## config.mk

```make
export PLATFORM = ihp-sg13g2
export DESIGN_NAME = pc_branch_unit
export DESIGN_NICKNAME = d
export VERILOG_FILES = /design/src/rtl/pc_branch_unit.sv
export SDC_FILE = /design/constraint.sdc
export NUM_CORES = 1
export LEC_CHECK = 0
export BUFFER_PORTS_ARGS = -buffer_cell sg13g2_buf_2
export CORE_MARGIN = 20
export CORE_UTILIZATION = 30
export CTS_BUF_LIST = sg13g2_buf_8
export DETAILED_ROUTE_END_ITERATION = 16
export SYNTH_ARGS = -nofsm -noshare
export SYNTH_HDL_FRONTEND = slang
export SYNTH_SLANG_ARGS = --single-unit
```

## constraint.sdc

```tcl
create_clock -name clk -period 8.5 [get_ports clk]
set_input_delay 2.55 -clock clk [delete_from_list [all_inputs] [get_ports clk]]
set_output_delay 2.55 -clock clk [all_outputs]
set_load 0.05 [all_outputs]
```

## src/rtl/pc_branch_unit.sv

```systemverilog
// PC register and control-transfer stage fed by the branch comparator.
// Resolves jr/j/br redirects, holds them across stalls, counts branches.
module pc_branch_unit #(
  parameter logic [31:0] RESET_PC = 32'h0000_0000,
  parameter int          CNT_W    = 16
) (
  input  logic             clk,
  input  logic             rst,
  input  logic             i_stall,
  input  logic [31:0]      i_id_pc,
  input  logic             i_br_en,
  input  logic             i_br_cond,
  input  logic [15:0]      i_br_off,
  input  logic             i_j_en,
  input  logic [25:0]      i_j_idx,
  input  logic             i_jr_en,
  input  logic [31:0]      i_jr_tgt,
  output logic [31:0]      o_pc,
  output logic [31:0]      o_pc_plus4,
  output logic             o_flush,
  output logic             o_addr_err,
  output logic             o_pend,
  output logic [CNT_W-1:0] o_br_cnt,
  output logic [CNT_W-1:0] o_tk_cnt
);

  typedef enum logic {
    S_RUN,
    S_PEND
  } state_t;

  state_t           r_state;
  logic [31:0]      r_pc;
  logic [31:0]      r_tgt_q;
  logic             r_addr_err;
  logic [CNT_W-1:0] r_br_cnt;
  logic [CNT_W-1:0] r_tk_cnt;

  logic [31:0] w_pc4;
  logic [31:0] w_id_pc4;
  logic [31:0] w_br_tgt;
  logic [31:0] w_j_tgt;
  logic        w_jr_bad;
  logic        w_sel_br;
  logic        w_run;
  logic        w_take;
  logic [31:0] w_tgt;
  logic        w_br_acc;
  logic        w_br_sat;
  logic        w_tk_sat;

  assign w_pc4    = r_pc + 32'd4;
  assign w_id_pc4 = i_id_pc + 32'd4;
  assign w_br_tgt = w_id_pc4 + {{14{i_br_off[15]}}, i_br_off, 2'b00};
  assign w_j_tgt  = {w_id_pc4[31:28], i_j_idx, 2'b00};
  assign w_jr_bad = i_jr_en && (i_jr_tgt[1:0] != 2'b00);
  assign w_sel_br = i_br_en && !i_j_en && !i_jr_en;
  assign w_run    = (r_state == S_RUN);

  // A misaligned jr still owns the slot, so lower requests stay masked.
  always_comb begin
    w_take = 1'b0;
    w_tgt  = w_pc4;
    priority case (1'b1)
      i_jr_en: begin
        w_take = !w_jr_bad;
        w_tgt  = i_jr_tgt;
      end
      i_j_en: begin
        w_take = 1'b1;
        w_tgt  = w_j_tgt;
      end
      i_br_en: begin
        w_take = i_br_cond;
        w_tgt  = w_br_tgt;
      end
      default: begin
        w_take = 1'b0;
        w_tgt  = w_pc4;
      end
    endcase
  end

  assign w_br_acc = w_run && w_sel_br && (!i_stall || i_br_cond);
  assign w_br_sat = &r_br_cnt;
  assign w_tk_sat = &r_tk_cnt;

  always_ff @(posedge clk or posedge rst) begin
    if (rst) begin
      r_state    <= S_RUN;
      r_pc       <= RESET_PC;
      r_tgt_q    <= 32'd0;
      r_addr_err <= 1'b0;
    end else begin
      r_addr_err <= w_run && !i_stall && w_jr_bad;
      case (r_state)
        S_RUN: begin
          if (!i_stall) begin
            r_pc <= w_take ? w_tgt : w_pc4;
          end else if (w_take) begin
            r_tgt_q <= w_tgt;
            r_state <= S_PEND;
          end
        end
        S_PEND: begin
          if (!i_stall) begin
            r_pc    <= r_tgt_q;
            r_state <= S_RUN;
          end
        end
        default: r_state <= S_RUN;
      endcase
    end
  end

  always_ff @(posedge clk or posedge rst) begin
    if (rst) begin
      r_br_cnt <= '0;
      r_tk_cnt <= '0;
    end else begin
      if (w_br_acc && !w_br_sat) begin
        r_br_cnt <= r_br_cnt + CNT_W'(1);
      end
      if (w_br_acc && i_br_cond && !w_tk_sat) begin
        r_tk_cnt <= r_tk_cnt + CNT_W'(1);
      end
    end
  end

  // Flush is combinational so the wrong-path fetch dies in the same cycle.
  assign o_flush    = !rst && !i_stall && (w_run ? w_take : 1'b1);
  assign o_pc       = r_pc;
  assign o_pc_plus4 = w_pc4;
  assign o_addr_err = r_addr_err;
  assign o_pend     = (r_state == S_PEND);
  assign o_br_cnt   = r_br_cnt;
  assign o_tk_cnt   = r_tk_cnt;

endmodule

```

## ihp-sg13g2_excerpts/config.mk

```make
# From ihp-sg13g2/config.mk (excerpt)
# A value set with ?= is a default, which the design's own settings replace.
export DONT_USE_CELLS += \
sg13g2_lgcp_1 \
sg13g2_sighold \
sg13g2_slgcp_1 \
sg13g2_dfrbp_2
export IO_PLACER_V ?= Metal2
export IO_PLACER_H ?= Metal3
export MIN_ROUTING_LAYER    ?= Metal2
export MAX_ROUTING_LAYER    ?= Metal5
```

## ihp-sg13g2_excerpts/tech.lef

```lef
# From ihp-sg13g2/lef/sg13g2_tech.lef (excerpt)
LAYER Metal2
  TYPE ROUTING ;
  DIRECTION VERTICAL ;
  PITCH 0.48 ;
  WIDTH 0.20 ;
END Metal2
LAYER Metal3
  TYPE ROUTING ;
  DIRECTION HORIZONTAL ;
  PITCH 0.42 ;
  WIDTH 0.20 ;
END Metal3
LAYER Metal4
  TYPE ROUTING ;
  DIRECTION VERTICAL ;
  PITCH 0.48 ;
  WIDTH 0.20 ;
END Metal4
LAYER Metal5
  TYPE ROUTING ;
  DIRECTION HORIZONTAL ;
  PITCH 0.42 ;
  WIDTH 0.20 ;
END Metal5
# From ihp-sg13g2/lef/sg13g2_stdcell.lef (excerpt)
SITE CoreSite
  CLASS CORE ;
  SIZE 0.48 BY 3.78 ;
END CoreSite
```

## ihp-sg13g2_excerpts/setRC.tcl

```tcl
# From ihp-sg13g2/setRC.tcl (excerpt)
# Resistance in kohm and capacitance in pF, per um of wire. Final timing uses extracted values instead.
set_layer_rc -layer Metal2 -resistance 2.53519E-03 -capacitance 1.69121E-04
set_layer_rc -layer Metal3 -resistance 1.54329E-03 -capacitance 1.82832E-04
set_layer_rc -layer Metal4 -resistance 6.31424E-04 -capacitance 1.66454E-04
set_layer_rc -layer Metal5 -resistance 6.84051E-04 -capacitance 8.57431E-05
set_wire_rc -signal -resistance 2.07259E-03 -capacitance 1.73072E-04
set_wire_rc -clock -resistance 2.48603E-03 -capacitance 1.44812E-04
```

## ihp-sg13g2_excerpts/cells.lib

```liberty
/* Excerpt of the cell library that the flow read, with its values unchanged. Cells: for some kinds
   of gate, the type with the most instances after synthesis (run 1). It also covers part of the
   worst setup path after layout (run 1). Some of that path's arcs have their delay table, with only
   the index points near the path's slews and loads. Further tables are examples, with their first
   few index points only. Everything else is left out. */
/* ihp-sg13g2/lib/sg13g2_stdcell_typ_1p20V_25C.lib */
library (sg13g2_stdcell_typ_1p20V_25C) {
  delay_model : table_lookup;
  capacitive_load_unit (1,pf);
  leakage_power_unit : "1pW";
  time_unit : "1ns";
  voltage_unit : "1V";
  nom_temperature : 25;
  nom_voltage : 1.2;
  operating_conditions (sg13g2_stdcell_typ_1p20V_25C) {
    process : 1;
    temperature : 25;
    voltage : 1.2;
  }
  power_lut_template (POWER_7x7ds1) {
    variable_1 : input_transition_time;
    variable_2 : total_output_net_capacitance;
  }
  lu_table_template (TIMING_DELAY_7x7ds1) {
    variable_1 : input_net_transition;
    variable_2 : total_output_net_capacitance;
  }
  cell (sg13g2_buf_2) {
    area : 9.072;
    pin (X) {
      direction : "output";
      function : "A";
      max_capacitance : 0.6;
      timing () {
        related_pin : "A";
        timing_sense : positive_unate;
        timing_type : combinational;
        cell_rise (TIMING_DELAY_7x7ds1) {
          index_1 ("0.0186, 0.0966, 0.174, 0.3294");
          index_2 ("0.001, 0.0468, 0.078, 0.1296");
          values ( \
            "0.0560683, 0.126202, 0.169967, 0.241918", \
            "0.0935084, 0.164723, 0.20844, 0.280341", \
            "0.117733, 0.190429, 0.234213, 0.306203", \
            "0.152792, 0.229717, 0.272788, 0.344359" \
          );
        }
      }
    }
    pin (A) {
      direction : "input";
      capacitance : 0.00261926;
      rise_capacitance : 0.002663;
      fall_capacitance : 0.00257552;
    }
  }
  cell (sg13g2_nand2_1) {
    area : 7.2576;
    cell_leakage_power : 81.2456;
    pin (Y) {
      direction : "output";
      function : "!(A*B)";
      max_capacitance : 0.3;
      internal_power () {
        related_pin : "B";
        rise_power (POWER_7x7ds1) {
          index_1 ("0.0186, 0.0966");
          index_2 ("0.001, 0.0234, 0.039");
          values ( \
            "0.00191815, 0.00206323, 0.00203896", \
            "0.00176814, 0.00192937, 0.00193448" \
          );
        }
      }
    }
    pin (A) {
      direction : "input";
      capacitance : 0.00288593;
      rise_capacitance : 0.00292764;
      fall_capacitance : 0.00284422;
    }
    pin (B) {
      direction : "input";
      capacitance : 0.00297812;
      rise_capacitance : 0.00309603;
      fall_capacitance : 0.0028602;
    }
  }
  cell (sg13g2_nor2_1) {
    area : 7.2576;
    cell_leakage_power : 82.9235;
    pin (Y) {
      direction : "output";
      function : "!(A+B)";
      max_capacitance : 0.3;
      timing () {
        related_pin : "A";
        timing_sense : negative_unate;
        timing_type : combinational;
        cell_fall (TIMING_DELAY_7x7ds1) {
          index_1 ("0.0186, 0.0966");
          index_2 ("0.001, 0.0234");
          values ( \
            "0.025147, 0.0766595", \
            "0.0514367, 0.123247" \
          );
        }
      }
      timing () {
        related_pin : "B";
        timing_sense : negative_unate;
        timing_type : combinational;
        cell_rise (TIMING_DELAY_7x7ds1) {
          index_1 ("0.0186, 0.0966, 0.174");
          index_2 ("0.039, 0.0648, 0.108");
          values ( \
            "0.257977, 0.406183, 0.654438", \
            "0.293381, 0.442158, 0.690831", \
            "0.327929, 0.476635, 0.725244" \
          );
        }
        cell_fall (TIMING_DELAY_7x7ds1) {
          index_1 ("0.174, 0.3294, 0.6408, 1.263");
          index_2 ("0.001, 0.0234");
          values ( \
            "0.0545436, 0.154157", \
            "0.0688692, 0.205559", \
            "0.0873237, 0.280785", \
            "0.10902, 0.384406" \
          );
        }
      }
    }
    pin (A) {
      direction : "input";
      capacitance : 0.00304068;
      rise_capacitance : 0.00301218;
      fall_capacitance : 0.00306918;
    }
    pin (B) {
      direction : "input";
      capacitance : 0.00291906;
      rise_capacitance : 0.00299277;
      fall_capacitance : 0.00284534;
    }
  }
  cell (sg13g2_nor3_1) {
    area : 9.072;
    pin (Y) {
      direction : "output";
      function : "!(A+B+C)";
      max_capacitance : 0.3;
      timing () {
        related_pin : "C";
        timing_sense : negative_unate;
        timing_type : combinational;
        cell_rise (TIMING_DELAY_7x7ds1) {
          index_1 ("0.0186, 0.0966, 0.174, 0.3294");
          index_2 ("0.001, 0.0234");
          values ( \
            "0.05497, 0.255903", \
            "0.079928, 0.28532", \
            "0.0963977, 0.315647", \
            "0.11943, 0.375461" \
          );
        }
      }
    }
    pin (A) {
      direction : "input";
      capacitance : 0.00301098;
      rise_capacitance : 0.00297013;
      fall_capacitance : 0.00305182;
    }
    pin (B) {
      direction : "input";
      capacitance : 0.00302226;
      rise_capacitance : 0.00301265;
      fall_capacitance : 0.00303188;
    }
    pin (C) {
      direction : "input";
      capacitance : 0.00289876;
      rise_capacitance : 0.00297618;
      fall_capacitance : 0.00282134;
    }
  }
  cell (sg13g2_o21ai_1) {
    area : 9.072;
    cell_leakage_power : 126.64;
    pin (Y) {
      direction : "output";
      function : "!((A1+A2)*B1)";
      max_capacitance : 0.3;
      internal_power () {
        related_pin : "B1";
        rise_power (POWER_7x7ds1) {
          index_1 ("0.0186, 0.0966");
          index_2 ("0.001, 0.0234");
          values ( \
            "0.00172614, 0.00224959", \
            "0.00156982, 0.00200902" \
          );
        }
      }
    }
    pin (A1) {
      direction : "input";
      capacitance : 0.00337155;
      rise_capacitance : 0.00346418;
      fall_capacitance : 0.00327892;
    }
    pin (A2) {
      direction : "input";
      capacitance : 0.0033406;
      rise_capacitance : 0.00352754;
      fall_capacitance : 0.00315366;
    }
    pin (B1) {
      direction : "input";
      capacitance : 0.00320963;
      rise_capacitance : 0.00329962;
      fall_capacitance : 0.00311964;
    }
  }
  cell (sg13g2_or2_1) {
    area : 9.072;
    pin (X) {
      direction : "output";
      function : "(A+B)";
      max_capacitance : 0.3;
      timing () {
        related_pin : "B";
        timing_sense : positive_unate;
        timing_type : combinational;
        cell_rise (TIMING_DELAY_7x7ds1) {
          index_1 ("0.0186, 0.0966, 0.174");
          index_2 ("0.001, 0.0234, 0.039");
          values ( \
            "0.0521907, 0.117816, 0.161141", \
            "0.0863646, 0.152687, 0.196159", \
            "0.107793, 0.174958, 0.218268" \
          );
        }
      }
    }
    pin (A) {
      direction : "input";
      capacitance : 0.00246875;
      rise_capacitance : 0.0024593;
      fall_capacitance : 0.00247819;
    }
    pin (B) {
      direction : "input";
      capacitance : 0.00229712;
      rise_capacitance : 0.00234896;
      fall_capacitance : 0.00224527;
    }
  }
}
```

* Yosys cells after proc, flatten, opt, wreduce, memory -nomap -nowiden
Cells that the tools add are included.
** Storage, ports and cells
- Word-level logic and storage cells :: 54
- Register bits :: 98
- Bits of input ports :: 113
- Output and inout port bits :: 99
** Cells by class
- Equality and inequality tests :: 2
- Mux-type cells :: 15
- Reduce and logical (&&, ||, !) cells :: 25
- Add/subtract/negate cells :: 5
- Bitwise gates (word level) :: 1
** Operators with widths (count)
- two-way mux 32 bit :: 6
- adder 32 x 3 -> 32 bit (second input constant) :: 2
- one-hot mux 32 bit (2 select lines) :: 1
- adder 16 x 1 -> 16 bit (second input constant) :: 2
- adder 32 bit :: 1
- AND reduction 16 bit :: 2
- logical AND 1 bit :: 12
- zero test 1 bit :: 7
- two-way mux 1 bit :: 7
- inequality test 2 bit (second input constant) :: 2
- AND reduction 3 bit :: 1
- one-hot mux 1 bit (2 select lines) :: 1
- AND reduction 2 bit :: 1
- nonzero test 2 bit :: 1
- logical OR 1 bit :: 1
- NOT 1 bit :: 1

* Longest topological paths before layout
Gate-level depths: netlist (run 1).
- Depth after elaboration :: 8
- Gate-level depth with buffers :: 18
- Depth with buffers taken out :: 12

* Worst setup path before layout (run 1)
OpenSTA, ideal clock, no wires.
- Path type :: input to output
- Start :: in i_j_en
- End :: out o_flush
- Required time :: 5.950 ns
- Arrival :: 3.868 ns
- Path slack :: 2.082 ns
- Buffers on the path :: 3
- Stages :: 8
- Path through :: buf_1 or2_1 buf_1 nor2_1 nor2_1 buf_1 nor2_1 nor3_1
** Between the ends
- Longest elaborated chain between the ends :: 4
** RTL lines
- from (decl) :: line 14 : input logic i_j_en,
- two-way mux 1 bit (2 in series) :: line 64 : priority case (1'b1)
- two-way mux 1 bit :: line 131 : assign o_flush = !rst && !i_stall && (w_run ? w_take : 1'b1);
- logical AND 1 bit :: line 131
- to (decl) :: line 20 : output logic o_flush,
No other way between the ends.

* Worst setup path in the final report (run 1)
- Start :: in i_jr_en
- End :: out o_flush
** Between the ends
- Longest elaborated chain between the ends :: 5
** RTL lines
- from (decl) :: line 16 : input logic i_jr_en,
- logical AND 1 bit :: line 56 : assign w_jr_bad = i_jr_en && (i_jr_tgt[1:0] != 2'b00);
- zero test 1 bit :: line 66 : w_take = !w_jr_bad;
- two-way mux 1 bit (*) :: line 64
- two-way mux 1 bit (*) :: line 131
- logical AND 1 bit (*) :: line 131
Mark *: on every way between the ends. The rest lies on a longest branch, timed or not.

* Use of the excerpt's cells after synthesis (run 1)
** Cells by type
- o21ai_1 :: count 122, area 1106.8 um^2
- nand2_1 :: count 109, area 791.1 um^2
- nor2_1 :: count 99, area 718.5 um^2
- nor3_1 :: count 21, area 190.5 um^2
- buf_2 :: count 11, area 99.8 um^2
- or2_1 :: count 9, area 81.6 um^2
- other types (29) :: count 803, area 12525.3 um^2
- total :: count 1174, area 15513.6 um^2

* Slew, load and delay along the final worst setup path (run 1)
Extracted parasitics: loads include the wires, and delays are computed at the effective capacitance, not at the whole load.
** Launch
- Path type :: input to output
- Input arrival :: 2.5500 ns
** Arc by arc
- buf_2 :: pins A -> X, edges rise -> rise, input wire delay 0.0001 ns, slew at the input 0.0001 ns, fanout 5, load 0.0467 pF, cell delay 0.1157 ns, output arrival 2.6658 ns
- or2_1 :: pins B -> X, edges rise -> rise, input wire delay 0.0023 ns, slew at the input 0.1021 ns, fanout 4, load 0.0176 pF, cell delay 0.1370 ns, output arrival 2.8051 ns
- nor2_1 :: pins A -> Y, edges rise -> fall, input wire delay 0.0001 ns, slew at the input 0.0798 ns, fanout 1, load 0.0034 pF, cell delay 0.0530 ns, output arrival 2.8581 ns
- nor2_1 :: pins B -> Y, edges fall -> rise, input wire delay 0.0000 ns, slew at the input 0.0330 ns, fanout 8, load 0.0541 pF, cell delay 0.3503 ns, output arrival 3.2084 ns
- nor2_1 :: pins B -> Y, edges rise -> fall, input wire delay 0.0006 ns, slew at the input 0.4507 ns, fanout 4, load 0.0198 pF, cell delay 0.2090 ns, output arrival 3.4180 ns
- nor3_1 :: pins C -> Y, edges fall -> rise, input wire delay 0.0001 ns, slew at the input 0.1674 ns, fanout 1, load 0.0048 pF, cell delay 0.1317 ns, output arrival 3.5499 ns
- buf_2 :: pins A -> X, edges rise -> rise, input wire delay 0.0000 ns, slew at the input 0.1174 ns, fanout 1, load 0.0638 pF, cell delay 0.1939 ns, output arrival 3.7438 ns
** End of the path
- Arrival :: 3.7464 ns
- Required time :: 5.9500 ns
- Path slack :: 2.2036 ns

==> results of run 1 <==
[worst max-delay path: stages]
cell    delay (ns)
buf_2         0.12
or2_1         0.14
nor2_1        0.05
nor2_1        0.35
nor2_1        0.21
nor3_1        0.13
buf_2         0.19
[registers in the layout (all words and copies together) (netlist names)]
signal and flops:
o_br_cnt 16, o_addr_err 1, r_tgt_q 32, o_tk_cnt 16
o_pend 1, o_pc 32
[Yosys cell counts]
library cell  number  area share
a21o_1            14       0.011
a21oi_1           70       0.041
a21oi_2            2      0.0019
a221oi_1          36       0.034
a22oi_1           36       0.025
and2_1            29       0.017
and3_1            10      0.0082
and3_2             1     0.00082
and4_1            17       0.016
buf_1             78       0.036
buf_2             11      0.0064
buf_4              8      0.0075
buf_8              7       0.011
dfrbpq_1          98        0.31
inv_1             73       0.026
mux2_1            31       0.036
nand2_1          109       0.051
nand2_2            1     0.00070
nand2b_1          43       0.025
nand3_1           51       0.030
nand3b_1           4      0.0033
nand4_1           25       0.018
nor2_1            99       0.046
nor2_2             3      0.0021
nor2b_1           19       0.011
nor3_1            21       0.012
nor3_2             1      0.0011
nor4_1            15       0.011
nor4_2             6      0.0084
o21ai_1          122       0.071
or2_1              9      0.0053
or3_1              2      0.0016
or4_1              2      0.0019
xnor2_1           95       0.089
xor2_1            26       0.024
[power groups by stage]
| stage | combinational (mW) | clock (mW) | sequential, mW |
|---|---|---|---|
| 2_1_floorplan | 0.274 | 0 | 0.849 |
| 4_1_cts | 0.509 | 0.278 | 0.780 |
| 5_1_grt | 0.546 | 0.294 | 0.788 |
| 6_report | 0.506 | 0.276 | 0.780 |
| 3_3_place_gp | 0.505 | 0 | 0.783 |
| 3_5_place_dp | 0.507 | 0 | 0.786 |
[area by class of cell]
class                           instances  area (um^2)
Clock buffer                           17          401
Clock inverter                         14         76.2
Timing Repair Buffer                  303         2580
Fill cell                            3450        33000
Sequential cell                        98         4800
Multi-Input combinational cell        899         9370
Inverter                               73          397
[path summary, 6_finish.rpt]
kind,from,to,cells after the start
setup / recovery,i_jr_en,o_flush,7
hold / removal,r_tgt_q[13]$_DFFE_PP0P_,r_tgt_q[13]$_DFFE_PP0P_,2
setup reg to reg,o_pc[2]$_DFFE_PP0P_,o_pc[28]$_DFFE_PP0P_,11
hold reg to reg,r_tgt_q[13]$_DFFE_PP0P_,r_tgt_q[13]$_DFFE_PP0P_,2
max in group asynchronous,rst,o_pc[23]$_DFFE_PP0P_,6
min in group asynchronous,rst,o_pc[13]$_DFFE_PP0P_,2
[per-stage QoR]
step	worst slack (ns)	cell area, um^2	hold slack, ns	instances	util
2_1_floorplan	2.08	15500	0.260	1174	-
3_3_place_gp	2.26	17100	0.272	1373	0.339
3_5_place_dp	2.20	17100	0.277	1373	0.339
4_1_cts	2.19	17600	0.286	1404	0.348
5_1_grt	2.02	17600	0.296	1404	0.348
6_report	2.20	17600	0.285	1404	0.348
[cell families after synthesis]
group	after synthesis	share of synthesized area
AND/OR/NAND/NOR	467	0.270
flip-flops	98	0.309
buffers and inverters	177	0.0867
XOR/XNOR	121	0.113
AO/OA/AOI/OAI	280	0.184
multiplexers	31	0.0363
[metal layers]
| layer | global-route usage | up-vias | part of all wire |
|---|---|---|---|
| Metal5 | 0 | - | 0 |
| Metal4 | 0.00342 | 0 | 0.036 |
| Metal1 | - | 4558 | - |
| Metal2 | 0.195 | 4214 | 0.51 |
| Metal3 | 0.126 | 223 | 0.45 |
==> impl_metrics.yaml, run 1 <==
outcome:
  outcome: "complete, but fails checks"
  violations: "max-fanout violations"
placement:
  port_buffers: 211
  place_congestion: 0.571
  hpwl_um: 37700
timing:
  drv_fanout: 1
  skew_ns: 0.00633
  tightest_slew_ns: 0.492
  setup-tns-final_ns: 0
  hold_viol_final: 0
  period_share: 0.741
  setup_viol: 0
  slew_violations: 0
  fmax_mhz: 159
  maxSlewHeadroom: 0.804
  rsz0062_at_grt: "no"
  min_period_ns: 6.30
clocking:
  cts_resized: 0
  clockBufferDepth: 2
  cts_setup_buffers: 0
  clk_pin_slew_worst_paths_ns: 0.03
  cts_hold_buf: 0
  cts.sinks: 98
  htree_levels: 4
  clock-root-buffer: "buf_8"
  cts_buffers: 17
  cts_tree: "built"
  clock_latency_ns: 0.23
yosys:
  yosysSeqAreaShare: 0.309
  netlist_area_um2: 15500
  synth_cell_types: 35
  yosys_register_bits: 98
  synth_cells: 1174
  ys_warn_count: 1
  synth_nets: 1287
  syn_avg_cell_area_um2: 13.2
power:
  p_int_mw: 1.04
  power.density_nw_per_um2: 88.6
  pwr-share-seq: 0.499
  power.leakage_nw: 2120
  total_power_mw: 1.56
  netSwitchingPower_mw: 0.518
  comb_power_share: 0.324
  swShare: 0.332
  ir_drop_v: 0.00208
  pwr-share-clk: 0.177
floorplan:
  rows: 59
  die_h_um: 267
  dieArea_um2: 71500
  core_area_um2: 50600
  dieWidth_um: 267
  taps: 0
  io_pins: 212
  start_util: 0.306
cells_and_area:
  antenna_cells: 0
  most-common-layout-cells: "211 x buf_2, 122 x o21ai_1, 109 x nand2_1"
  nets: 1505
  final_common_cell: "buf_2"
  area_growth_syn_to_layout_pct: 13.6
  drive_above_1_share: 0.172
detailed_routing:
  wl_metal3_um: 19800
  ant_nets: 0
  firstDrtPassIters: 4
  vias: 8995
  drc: 0
  wl_um: 44100
  viasPerCell: 6.41
  drt_iter0_drc: 531
  wl_metal4_um: 1580
  wl_per_cell_um: 31.4
  wl_metal2_um: 22700
global_routing:
  grtUsageTotal: 0.0795
  gr-total-overflow: 0
  grt_pass1_wl_um: 65200
  grt_pass1_vias: 8908
  antenna_found_initial: 0
  grt_max_degree: 17
critical_path:
  rrSetupSlack_ns: 5.84
  critPathRequiredTime_ns: 5.95
  cp_data_arrival_time_ns: 3.75
  end_kind: "output port"
  cp-start-kind: "input port"
  cp_max_fo: 8
  path_class: "input port to output port"
min_path:
  hp-class: "flip-flop to flip-flop"
job:
  max-cap-violations: 0
No activity file was read; power rests on OpenSTA's default activity.
==> run 2: changes to the inputs <==
- clock period: 8.5 -> 5.59 ns (I/O delays scaled with it)
==> impl_metrics.yaml, run 2 (same netlist as run 1, synthesis figures left out) <==
outcome:
  outcome: "complete, but fails checks"
  violations: "max-fanout violations"
floorplan:
  io_pins: 212
  taps: 0
  dieWidth_um: 267
  start_util: 0.306
  die_h_um: 267
  core_area_um2: 50600
  dieArea_um2: 71500
  rows: 59
cells_and_area:
  final_common_cell: "buf_2"
  drive_above_1_share: 0.172
  nets: 1505
  antenna_cells: 0
  most-common-layout-cells: "211 x buf_2, 122 x o21ai_1, 109 x nand2_1"
  area_growth_syn_to_layout_pct: 13.6
power:
  total_power_mw: 2.38
  power.density_nw_per_um2: 135
  ir_drop_v: 0.00284
  power.leakage_nw: 2110
detailed_routing:
  wl_um: 44700
  vias: 9004
  drt_iter0_drc: 534
  ant_nets: 0
  wl_per_cell_um: 31.8
  firstDrtPassIters: 5
  drc: 0
  viasPerCell: 6.41
critical_path:
  path_class: "input port to output port"
  critPathRequiredTime_ns: 3.91
  cp_max_fo: 4
  cp-start-kind: "input port"
  cp_slowest_cell: "o21ai_1"
  max_stage_delay_ns: 0.28
  path_cells: "buf_2 -> o21ai_1 -> inv_1 -> nor2_1 -> nor2_1 -> nor3_1 -> buf_2"
  cp_data_arrival_time_ns: 2.64
  end_kind: "output port"
  rrSetupSlack_ns: 2.98
timing:
  drv_fanout: 1
  slew_violations: 0
  rsz0062_at_grt: "no"
  fmax_mhz: 231
  tightest_slew_ns: 0.471
  min_period_ns: 4.32
  setup-tns-final_ns: 0
  setup_viol: 0
  skew_ns: 0.00936
  maxSlewHeadroom: 0.812
  period_share: 0.773
  hold_viol_final: 0
global_routing:
  grtUsageTotal: 0.0799
  grt_pass1_vias: 9003
  antenna_found_initial: 0
  grt_max_degree: 17
  grt_pass1_wl_um: 65700
  gr-total-overflow: 0
clocking:
  cts_tree: "built"
  cts.sinks: 98
  cts_buffers: 17
  cts_resized: 0
  htree_levels: 4
  clock_latency_ns: 0.23
  cts_setup_buffers: 0
  clockBufferDepth: 2
  clock-root-buffer: "buf_8"
  clk_pin_slew_worst_paths_ns: 0.03
  cts_hold_buf: 0
job:
  max-cap-violations: 0
placement:
  port_buffers: 211
  hpwl_um: 38000
  place_congestion: 0.570
min_path:
  hp-class: "flip-flop to flip-flop"
[run 2: area by class of cell]
class                           count  area (um^2)
Sequential cell                    98         4800
Timing Repair Buffer              303         2580
Multi-Input combinational cell    899         9370
Clock buffer                       17          401
Clock inverter                     14         76.2
Fill cell                        3453        33000
Inverter                           73          397
[run 2: where the power goes]
group	switching (mW)	total, mW	internal [mW]
registers	0.0785	1.19	1.11
logic	0.521	0.768	0.247
clock network	0.200	0.431	0.230
[run 2: critical path, delay by kind of cell]
kind                   cells  cell delay, ns
buffers and inverters      3            0.35
and+or+nand+nor            3            0.33
AOI/OAI and AO/OA          1            0.28
[run 2: worst paths after layout]
| path | startpoint | end | cells past startpoint |
|---|---|---|---|
| max | i_jr_tgt[1] | o_flush | 7 |
| min | r_tgt_q[18]$_DFFE_PP0P_ | r_tgt_q[18]$_DFFE_PP0P_ | 2 |
| max reg2reg | o_pc[2]$_DFFE_PP0P_ | o_pc[20]$_DFFE_PP0P_ | 12 |
| min reg2reg | r_tgt_q[18]$_DFFE_PP0P_ | r_tgt_q[18]$_DFFE_PP0P_ | 2 |
| max in group asynchronous | rst | o_pc[29]$_DFFE_PP0P_ | 5 |
| min in group asynchronous | rst | r_tgt_q[10]$_DFFE_PP0P_ | 2 |
[run 2: per-stage QoR]
stage	utilization	instance area [um^2]	setup WS, ns	std cells	hold slack, ns
floorplan	-	15500	0.918	1174	0.260
global placement	0.339	17100	1.15	1373	0.270
detailed placement	0.339	17100	1.05	1373	0.275
CTS	0.348	17600	1.27	1404	0.285
global route	0.348	17600	1.01	1404	0.293
finish	0.348	17600	1.27	1404	0.286
[run 2: layer usage]
layer | part of all wire | global-route usage | vias to the layer above | wire (um)
Metal1 | - | - | 4565 | -
Metal2 | 0.51 | 0.193 | 4237 | 23000
Metal3 | 0.45 | 0.129 | 198 | 20200
Metal4 | 0.033 | 0.00403 | 4 | 1470
Metal5 | 0.00016 | 0 | - | 7
